**src/rtl/adc_serial_reader.sv**
```systemverilog
// Serial ADC front end: generates chip-select and serial clock for a framed
// SPI-style converter, shifts in each frame and strobes out the result.
module adc_serial_reader #(
  parameter int unsigned WIDTH      = 12,
  parameter int unsigned FRAME_BITS = 16,
  parameter int unsigned CLK_DIV    = 16,
  parameter int unsigned SAMPLE_DIV = 800
) (
  input  logic             i_clk,
  input  logic             i_reset,
  output logic             o_adc_clk,
  output logic             o_adc_cs,
  input  logic             i_adc_sd,
  output logic [WIDTH-1:0] o_data,
  output logic             o_ready
);

  localparam int unsigned WIN  = FRAME_BITS * CLK_DIV;
  localparam int unsigned HALF = CLK_DIV / 2;
  localparam int unsigned PW   = $clog2(SAMPLE_DIV);
  localparam int unsigned PHW  = (CLK_DIV > 2) ? $clog2(CLK_DIV) : 1;

  logic [PW-1:0]         r_p;
  logic [PHW-1:0]        r_ph;
  logic                  r_rise;
  logic [FRAME_BITS-1:0] r_shift;

  logic                  w_in_win;
  logic                  w_p_last;
  logic                  w_ph_last;
  logic                  w_frame_end;
  logic [FRAME_BITS-1:0] w_shift_next;

  assign w_in_win    = (r_p < PW'(WIN));
  assign w_p_last    = (r_p == PW'(SAMPLE_DIV - 1));
  assign w_ph_last   = (r_ph == PHW'(CLK_DIV - 1));
  assign w_frame_end = (r_p == PW'(WIN));

  // Shift lands one clk after adc_clk rises; folded into the capture so the
  // final bit is included even when it coincides with frame end.
  assign w_shift_next = r_rise ? {r_shift[FRAME_BITS-2:0], i_adc_sd} : r_shift;

  always_ff @(posedge i_clk) begin
    if (i_reset) begin
      r_p       <= '0;
      r_ph      <= '0;
      r_rise    <= 1'b0;
      r_shift   <= '0;
      o_adc_cs  <= 1'b1;
      o_adc_clk <= 1'b1;
      o_data    <= '0;
      o_ready   <= 1'b0;
    end else begin
      r_p       <= w_p_last ? '0 : r_p + PW'(1);
      r_ph      <= (w_p_last || w_ph_last) ? '0 : r_ph + PHW'(1);
      o_adc_cs  <= !w_in_win;
      o_adc_clk <= !(w_in_win && (r_ph < PHW'(HALF)));
      r_rise    <= w_in_win && (r_ph == PHW'(HALF));
      r_shift   <= w_shift_next;
      o_ready   <= w_frame_end;
      if (w_frame_end) begin
        o_data <= w_shift_next[WIDTH-1:0];
      end
    end
  end

endmodule

```
**config.mk**
```make
export PLATFORM = ihp-sg13g2
export DESIGN_NAME = adc_serial_reader
export DESIGN_NICKNAME = d
export VERILOG_FILES = /design/src/rtl/adc_serial_reader.sv
export SDC_FILE = /design/constraint.sdc
export NUM_CORES = 1
export LEC_CHECK = 0
export BUFFER_PORTS_ARGS = -buffer_cell sg13g2_buf_2
export CORE_UTILIZATION = 34
export DETAILED_ROUTE_END_ITERATION = 16
export GPL_TIMING_DRIVEN = 0
export SLEW_MARGIN = 15
export SYNTH_ARGS = -nofsm -noshare
export SYNTH_HDL_FRONTEND = slang
export SYNTH_SLANG_ARGS = --single-unit
```
**constraint.sdc**
```tcl
create_clock -name i_clk -period 2.7 [get_ports i_clk]
set_input_delay 0 -clock i_clk [delete_from_list [all_inputs] [get_ports i_clk]]
set_output_delay 0 -clock i_clk [all_outputs]
set_load 0.005 [all_outputs]
```
==> flow_metrics.py, run 1 <==
metrics = {
    "placed_design": {
        "dpl.hpwl_um": 3470,
        "portBuffers": 17,
        "gp_congestion": 0.460,
    },
    "floorplanning": {
        "core_area_um2": 9250,
        "die_h_um": 133,
        "fp.dieW_um": 133,
        "dieArea_um2": 17800,
        "start_util_pct": 35.5,
        "placementRows": 25,
        "n_tap_cell": 0,
        "io-pin-count": 18,
    },
    "timing": {
        "holdWs_ns": 0.00912,
        "relSlewSlack_pct": 87.5,
        "rsz0062_at_grt": "no",
        "report.final.slew_viol_count": 0,
        "setup_viol": 0,
        "finalCritPeriodShare_pct": 52.9,
        "worst_pin_slew_ns": 0.313,
        "drv_fanout": 0,
        "fmax_ghz": 0.700,
        "hold_violations": 0,
        "finalSetupTns_ns": 0,
        "period_minus_slack_ns": 1.43,
        "fin_worst_skew_ns": 0.00290,
    },
    "critical_path": {
        "cp.arrival_ns": 1.54,
        "cp-start-kind": "register",
        "worstRegToRegCells": 6,
        "crit_required_ns": 2.81,
        "reg2reg_from": "r_p[0]$_SDFF_PP0_",
        "endpoint_kind": "register",
        "crit_fanout": 8,
        "criticalPathCategory": "register to register",
        "r2r-end": "r_p[8]$_SDFF_PP0_",
        "r2r_slack_ns": 1.27,
    },
    "detailed_routing": {
        "drtIter0Drc": 60,
        "wirelength_um": 4610,
        "vias": 1171,
        "vias_per_cell": 4.76,
        "drt_pass1_iterations": 4,
        "ant_nets": 0,
        "drc": 0,
        "wl_per_cell_um": 18.7,
    },
    "yosys": {
        "synth.avg_cell_area_um2": 19.9,
        "ys_warn_count": 1,
        "synthSimpleGateAreaFrac_pct": 18.7,
        "synth_xor_area_share_pct": 5.30,
        "synth_cell_types": 21,
        "netlist_area_um2": 3290,
        "synthCells": 165,
        "yosysSeqAreaShare_pct": 62.6,
        "synth_comb_area_leader": "simple AND/OR/NAND/NOR gates",
        "synth-compound-area-share_pct": 3.59,
        "synthMuxAreaShare_pct": 6.63,
        "synth.ff_latch_count": 42,
    },
    "worst_hold_path": {
        "worstHoldStart": "i_reset",
        "hold_path_depth": 3,
        "hold_path.class": "input pin to register",
        "hold_path_end": "r_shift[6]$_SDFF_PP0_",
    },
    "power": {
        "leakage_uw": 0.344,
        "power_switching_uw": 163,
        "p_int_uw": 988,
        "p_per_area_nw_per_um2": 290,
        "p_comb_share_pct": 2.4,
        "vdd_drop_max_v": 0.00175,
        "clkPwrFrac_pct": 23.4,
        "swShare_pct": 14.2,
        "share_seq_of_total_power_pct": 74.2,
    },
    "clock_tree": {
        "cts_made_buffers": 9,
        "cts.sinks": 42,
        "clk_pin_slew_ns": 0.04,
        "cts_setup_buffers": 0,
        "cts-root-buf": "buf_4",
        "clkLatencyLatePin_ns": 0.23,
        "cts_tree": "built",
        "clock_path_buffers": 2,
        "htreeDepth": 3,
    },
    "layout": {
        "areaGrowthSynthToFinish_pct": 20.8,
        "finalNetCount": 245,
        "drive_above_1_share_pct": 11.4,
        "antenna-diode-count": 0,
        "final_cell_mix": "dfrbpq_1 (42), tiehi (42), nor2_1 (18), buf_2 (18), nand2_1 (15)",
    },
    "global_route": {
        "grt-ovfl-total": 0,
        "antenna_found_initial": 0,
        "grt_use_total_pct": 3.91,
        "first_global_vias": 1237,
        "grt_first_pass_wirelength_um": 7390,
        "grt_max_degree": 9,
    },
    "run": {
        "max-cap-violations": 0,
    },
    "outcome": {
        "status": "completed",
    },
}
## cells in the mapped netlist, drive strengths merged
library cell / instances / area share (%)
tiehi: 1 / 0.22
or3: 1 / 0.39
nand3: 4 / 1.1
nor2b: 13 / 3.6
inv: 4 / 0.66
nor2: 18 / 4.0
nand2: 15 / 3.3
dfrbpq: 42 / 63
xnor2: 8 / 3.5
buf: 8 / 2.3
nor3: 3 / 0.83
nand4: 2 / 0.66
or2: 2 / 0.55
nand2b: 13 / 3.6
o21ai: 1 / 0.28
xor2: 4 / 1.8
mux2: 12 / 6.6
a21oi: 12 / 3.3
nor4: 2 / 0.66
## critical path, cell delays in order, from the launching register on
cell and delay [ns]:
dfrbpq_1 0.24, nand4_1 0.30, or2_1 0.20, o21ai_1 0.21
buf_8 0.14, buf_1 0.16, nor2_1 0.08
## logic make-up after synthesis
kind of cell / count (synthesis)
other: 1
buffers and inverters: 12
multiplexers: 12
flip-flops: 42
XOR/XNOR: 12
AO/OA/AOI/OAI: 13
AND/OR/NAND/NOR: 73
## metrics by stage
| step | instance area [µm²] | util [%] | worst slack (ns) | power [µW] | std cells |
|---|---|---|---|---|---|
| 5_1_grt | 3970 | 42.9 | 1.17 | 1190 | 246 |
| 6_report | 3970 | 42.9 | 1.27 | 1150 | 246 |
| 4_1_cts | 3970 | 42.9 | 1.26 | 1160 | 246 |
| 3_5_place_dp | 3790 | 40.9 | 1.28 | 890 | 230 |
| 3_3_place_gp | 3740 | 40.4 | 1.46 | 888 | 223 |
| 2_1_floorplan | 3580 | - | 1.63 | 882 | 206 |
## flip-flops by register name, summed over array words and instances, names as in the netlist
signal     flops
o_data        12
r_rise         1
r_p           10
o_ready        1
o_adc_cs       1
r_ph           4
o_adc_clk      1
r_shift       12
## power groups by stage
stage               sequential, µW  combinational, µW  clock, µW
floorplan                      863               19.0          0
global placement               864               24.3          0
detailed placement             864               26.0          0
CTS                            853               27.1        282
global route                   853               31.7        305
finish                         854               27.6        270
## layer usage
layer / track usage (%) / wire length (µm) / part of all wire [%]
Metal5: 0 / 0 / 0
Metal4: 0 / 0 / 0
Metal3: 5.97 / 1870 / 41
Metal2: 10.2 / 2740 / 59
## repair_timing
item / CTS / global route
hold endpoints to repair: 1 / 0
gates resized for setup: 0 / 0
hold buffers: 1 / 0
## area by class of cell
type | count | area, µm²
Clock inverter | 6 | 32.7
Inverter | 4 | 21.8
Tie cell | 42 | 305
Buffer | 8 | 76.2
Clock buffer | 9 | 131
Timing Repair Buffer | 25 | 221
Sequential cell | 42 | 2060
Multi-Input combinational cell | 110 | 1120
Fill cell | 563 | 5290
## worst max path at each step
stage | startpoint | endpoint | slack (ns) | cells after the start
6_report | r_p[0]$_SDFF_PP0_ | r_p[8]$_SDFF_PP0_ | 1.27 | 6
4_1_cts | r_p[0]$_SDFF_PP0_ | r_p[8]$_SDFF_PP0_ | 1.26 | 6
3_3_place_gp | r_p[0]$_SDFF_PP0_ | r_p[6]$_SDFF_PP0_ | 1.46 | 5
2_1_floorplan | r_p[0]$_SDFF_PP0_ | r_p[6]$_SDFF_PP0_ | 1.63 | 5
5_1_grt | r_p[0]$_SDFF_PP0_ | r_p[8]$_SDFF_PP0_ | 1.17 | 6
3_5_place_dp | r_p[0]$_SDFF_PP0_ | r_p[8]$_SDFF_PP0_ | 1.28 | 6
Note: power is estimated with default switching activity, not from simulation.
==> inputs of run 2 (changes only) <==
clock period = 1.3 ns   (was 2.7 ns; I/O delays follow)
==> run 2 against run 1 <==
  * Non-clock buffer count grew 3
  * Via count grew 1.3%
  * Worst setup slack lost 1.2 ns
  * Sequential share of layout area shrank 0.47 points
  * Wire length grew 0.89%
  * Register-to-register slack lost 1.2 ns
  * Maximum frequency grew 17%
  * Largest cell class unchanged
==> flow_metrics.py, run 2 (synthesized netlist as in run 1, its figures left out) <==
metrics = {
    "timing": {
        "report.final.slew_viol_count": 0,
        "rsz0062_at_grt": "no",
        "fin_worst_skew_ns": 0.00312,
        "hold_violations": 0,
        "fmax_ghz": 0.821,
        "finalSetupTns_ns": 0,
        "worst_pin_slew_ns": 0.202,
        "drv_fanout": 0,
        "relSlewSlack_pct": 92.0,
        "finalCritPeriodShare_pct": 93.7,
        "fin_ws_ns": 0.0817,
        "setup_viol": 0,
        "period_minus_slack_ns": 1.22,
    },
    "run": {
        "max-cap-violations": 0,
    },
    "detailed_routing": {
        "drt_pass1_iterations": 4,
        "route.metal4.wl_um": 55,
        "drtIter0Drc": 60,
        "vias_per_cell": 4.76,
        "wl_metal2_um": 2730,
        "wl_per_cell_um": 18.7,
        "drc": 0,
        "wirelength_um": 4650,
        "wl_metal3_um": 1860,
        "ant_nets": 0,
        "vias": 1186,
        "highest_layer": "Metal4",
    },
    "clock_tree": {
        "cts_made_buffers": 9,
        "clock_path_buffers": 2,
        "cts.sinks": 42,
        "clk_pin_slew_ns": 0.04,
        "clkLatencyLatePin_ns": 0.23,
        "htreeDepth": 3,
        "cts_tree": "built",
        "cts-root-buf": "buf_4",
    },
    "floorplanning": {
        "die_h_um": 133,
        "placementRows": 25,
        "n_tap_cell": 0,
        "fp.dieW_um": 133,
        "io-pin-count": 18,
        "start_util_pct": 35.5,
        "dieArea_um2": 17800,
        "core_area_um2": 9250,
    },
    "worst_hold_path": {
        "hold_path.class": "input pin to register",
    },
    "global_route": {
        "grt_first_pass_wirelength_um": 7400,
        "first_global_vias": 1242,
        "grt-ovfl-total": 0,
        "grt_use_total_pct": 3.92,
        "antenna_found_initial": 0,
        "grt_max_degree": 9,
    },
    "layout": {
        "antenna-diode-count": 0,
        "fill_cells": 561,
        "multiInputGateArea_um2": 1130,
        "final-seq-area_um2": 2060,
        "reg_top3": "o_data: 12 flops, r_shift: 12 flops, r_p: 10 flops",
        "fin_area_um2": 4000,
        "drive_above_1_share_pct": 12.4,
        "final_core_util_pct": 43.3,
        "final_cell_mix": "dfrbpq_1 (42), tiehi (42), buf_2 (20)",
        "finalNetCount": 248,
        "areaGrowthSynthToFinish_pct": 21.9,
    },
    "critical_path": {
        "r2r_slack_ns": 0.08,
        "crit_required_ns": 1.41,
        "crit_fanout": 8,
        "endpoint_kind": "register",
        "cp.arrival_ns": 1.33,
        "cp-start-kind": "register",
        "criticalPathCategory": "register to register",
    },
    "power": {
        "leakage_uw": 0.343,
        "vdd_drop_max_v": 0.00369,
        "p_per_area_nw_per_um2": 598,
    },
    "placed_design": {
        "place_ws_ns": -0.122,
        "gp_congestion": 0.460,
        "portBuffers": 17,
        "dpl.hpwl_um": 3470,
        "placed_cell_area_um2": 3790,
    },
    "outcome": {
        "status": "completed",
    },
}
[run 2: cell type report]
type	instances	area share (%)
Timing Repair Buffer	28	6.12
Clock inverter	6	0.816
Multi-Input combinational cell	110	28.3
Buffer	8	1.95
Clock buffer	9	3.26
Sequential cell	42	51.4
Tie cell	42	7.61
Inverter	4	0.544
[run 2: critical path, stage by stage, from the launching register on]
cell and delay, ns:
dfrbpq_1 0.23, nor4_2 0.17, nand4_1 0.16, buf_2 0.13
buf_2 0.11, buf_2 0.15, mux2_1 0.16
[run 2: power by group]
group          total, µW  internal, µW  switching [µW]
Combinational       60.2          23.9            36.2
Clock                561           268             293
Sequential          1770          1760            12.2
[run 2: path summary, 6_finish.rpt]
| kind | cells after the start | start | end |
|---|---|---|---|
| worst min register to register | 1 | r_ph[2]$_SDFF_PP0_ | r_rise$_SDFF_PP0_ |
| worst min-delay path | 3 | i_reset | r_shift[6]$_SDFF_PP0_ |
| worst max-delay path | 6 | r_p[0]$_SDFF_PP0_ | o_data[9]$_SDFFE_PP0P_ |
| worst max register to register | 6 | r_p[0]$_SDFF_PP0_ | o_data[9]$_SDFFE_PP0P_ |
[run 2: per-stage QoR]
stage,hold WS (ns),std cells,total power [µW]
after floorplan,0.124,206,1830
after global placement,0.217,223,1850
after detailed placement,0.215,230,1850
after CTS,0.0109,247,2410
after global routing,0.0112,249,2470
final,0.0108,249,2390
[run 2: repair_timing]
item | CTS | global route
pin swaps | 0 | 1
setup buffers | 1 | 2
hold buffers | 1 | 0
hold endpoints to repair | 1 | 0
gates resized for setup | 2 | 1
endpoints found under the setup margin | 16 | 16
cloned | 0 | 0
[run 2: metal layers]
layer	track usage, %	vias to the layer above
Metal5	0	-
Metal4	0	0
Metal3	5.97	10
Metal2	10.2	484
Metal1	-	692
==> inputs of run 3 (changes only) <==
ABC_AREA = 1   (was default)
==> run 3 against run 2 <==
  * Sequential cell count is the same
  * Synthesized cell count up 15%
  * Clock power about the same
  * Combinational power shrank 6.8%
  * Highest routed layer unchanged
==> flow_metrics.py, run 3 <==
metrics = {
    "placed_design": {
        "dpl.hpwl_um": 3680,
        "portBuffers": 17,
        "gp_congestion": 0.446,
        "placed_cell_area_um2": 3760,
        "place_inst": 255,
    },
    "critical_path": {
        "endpoint_kind": "register",
        "crit_chain": "or2_2 -> nor4_2 -> nand2b_1 -> buf_2 -> buf_4 -> buf_2 -> nor2_1 -> a21oi_1 -> nor2_1",
        "cp-start-kind": "register",
        "criticalPathCategory": "register to register",
        "cp_slowest_cell": "dfrbpq_1",
        "slowest_delay_ns": 0.21,
        "crit_required_ns": 1.40,
        "worstRegToRegCells": 9,
        "crit_fanout": 8,
        "cp.arrival_ns": 1.27,
    },
    "layout": {
        "fin_cells": 271,
        "final_cell_mix": "nor2_1 (54), dfrbpq_1 (42), tiehi (42)",
        "multiInputGateArea_um2": 1030,
        "fin_area_um2": 3960,
        "antenna-diode-count": 0,
        "final-seq-area_um2": 2060,
        "finalNetCount": 270,
        "final_common_cell": "nor2_1",
        "fill_cells": 589,
        "reg_top3": "o_data: 12 flops, r_shift: 12 flops, r_p: 10 flops",
        "areaGrowthSynthToFinish_pct": 21.4,
        "drive_above_1_share_pct": 15.1,
    },
    "worst_hold_path": {
        "hold_path_depth": 3,
        "hold_path.class": "input pin to register",
    },
    "clock_tree": {
        "cts-root-buf": "buf_4",
        "htreeDepth": 3,
        "clkLatencyLatePin_ns": 0.23,
        "cts_tree": "built",
        "cts_made_buffers": 9,
        "clock_path_buffers": 2,
        "cts_setup_buffers": 0,
        "cts.sinks": 42,
        "clk_pin_slew_ns": 0.04,
    },
    "detailed_routing": {
        "drtIter0Drc": 69,
        "wl_per_cell_um": 18.3,
        "drt_pass1_iterations": 4,
        "wirelength_um": 4970,
        "vias": 1300,
        "drc": 0,
        "ant_nets": 0,
        "vias_per_cell": 4.80,
    },
    "yosys": {
        "synthCells": 190,
        "netlist_area_um2": 3260,
        "yosysMostFrequentCell": "nor2_1",
        "synth.avg_cell_area_um2": 17.2,
        "synthTopCellsByCount": "nor2_1 (54), dfrbpq_1 (42), a21oi_1 (20)",
        "ys_warn_count": 1,
        "synth.area.top_cells": "dfrbpq_1 (63%), nor2_1 (12%), a21oi_1 (5.6%)",
        "synth.ff_latch_count": 42,
        "synth_top_area_share_pct": 63.1,
        "yosys.area.top_type": "dfrbpq_1",
        "synth_cell_types": 23,
        "synth_flop_cell": "dfrbpq_1",
        "yosysSeqAreaShare_pct": 63.1,
    },
    "floorplanning": {
        "placementRows": 25,
        "die_h_um": 133,
        "io-pin-count": 18,
        "core_area_um2": 9210,
        "dieArea_um2": 17700,
        "start_util_pct": 35.4,
        "n_tap_cell": 0,
        "fp.dieW_um": 133,
    },
    "timing": {
        "worst_pin_slew_ns": 0.222,
        "rsz0062_at_grt": "no",
        "period_minus_slack_ns": 1.17,
        "relSlewSlack_pct": 91.1,
        "report.final.slew_viol_count": 0,
        "hold_violations": 0,
        "finalSetupTns_ns": 0,
        "finalCritPeriodShare_pct": 90.4,
        "drv_fanout": 0,
        "setup_viol": 0,
        "fin_worst_skew_ns": 0.00512,
        "fmax_ghz": 0.851,
    },
    "power": {
        "p_per_area_nw_per_um2": 603,
        "leakage_uw": 0.337,
        "vdd_drop_max_v": 0.00329,
    },
    "global_route": {
        "grt-ovfl-total": 0,
        "grt_first_pass_wirelength_um": 8270,
        "grt_max_degree": 9,
        "first_global_vias": 1423,
        "grt_use_total_pct": 4.28,
        "antenna_found_initial": 0,
    },
    "outcome": {
        "status": "completed",
    },
    "run": {
        "max-cap-violations": 0,
    },
}
## run 3: layout make-up
type                       instances  share of cell area, %
inverter                          17                   2.52
clock inverter                     6                  0.826
tie                               42                   7.71
multi-input combinational        121                   26.0
sequential                        42                   52.0
clock buffer                       9                   3.30
buffer                             9                   1.93
timing repair buffer              25                   5.69
## run 3: repair_timing
item	in CTS	in global routing
hold buffers	1	0
endpoints found under the hold margin	1	0
resized for setup	0	3
endpoints found under the setup margin	0	11
## run 3: path summary, 6_finish.rpt
kind / slack (ns) / startpoint / endpoint
max: 0.13 / r_p[0]$_SDFF_PP0_ / o_data[9]$_SDFFE_PP0P_
min: 0.009 / i_adc_sd / r_shift[0]$_SDFF_PP0_
max reg2reg: 0.13 / r_p[0]$_SDFF_PP0_ / o_data[9]$_SDFFE_PP0P_
min reg2reg: 0.27 / r_ph[0]$_SDFF_PP0_ / r_ph[0]$_SDFF_PP0_
## run 3: layer usage
layer / routed length (µm) / vias up / share of wire [%] / global-route usage [%]
Metal1: - / 753 / - / -
Metal2: 2920 / 545 / 59 / 11.3
Metal3: 2050 / 2 / 41 / 6.44
Metal4: 2 / 0 / 0.040 / 0
Metal5: 0 / - / 0 / 0
## run 3: kinds of logic (layout without fill, tap and decap cells)
group / after synthesis / in the layout / synth area share, %
other: 1 / 42 / 0.223
flip-flops: 42 / 42 / 63.1
AND/OR/NAND/NOR: 92 / 92 / 23.2
AO/OA/AOI/OAI: 29 / 29 / 8.07
buffers and inverters: 26 / 66 / 5.40
## run 3: through the flow
| step | setup WS, ns | hold slack (ns) | total power [µW] | utilization [%] |
|---|---|---|---|---|
| 3_5_place_dp | 0.0445 | 0.221 | 1840 | 40.8 |
| 5_1_grt | 0.000861 | 0.0120 | 2480 | 43.0 |
| 4_1_cts | 0.0321 | 0.00154 | 2410 | 42.8 |
| 6_report | 0.125 | 0.00881 | 2380 | 43.0 |
| 3_3_place_gp | 0.217 | 0.223 | 1840 | 40.3 |
| 2_1_floorplan | 0.350 | 0.148 | 1820 | - |
## run 3: worst max-delay path, delay by kind of cell, from the launching register on
family / cells / cell delay [ns]
AND/OR/NAND/NOR: 5 / 0.47
buffers and inverters: 3 / 0.32
flip-flops: 1 / 0.21
AO/OA/AOI/OAI: 1 / 0.04
## run 3: power by group
group	switching, µW	internal [µW]
registers	6.86	1760
clock network	294	268
logic	38.7	17.4
total	339	2040
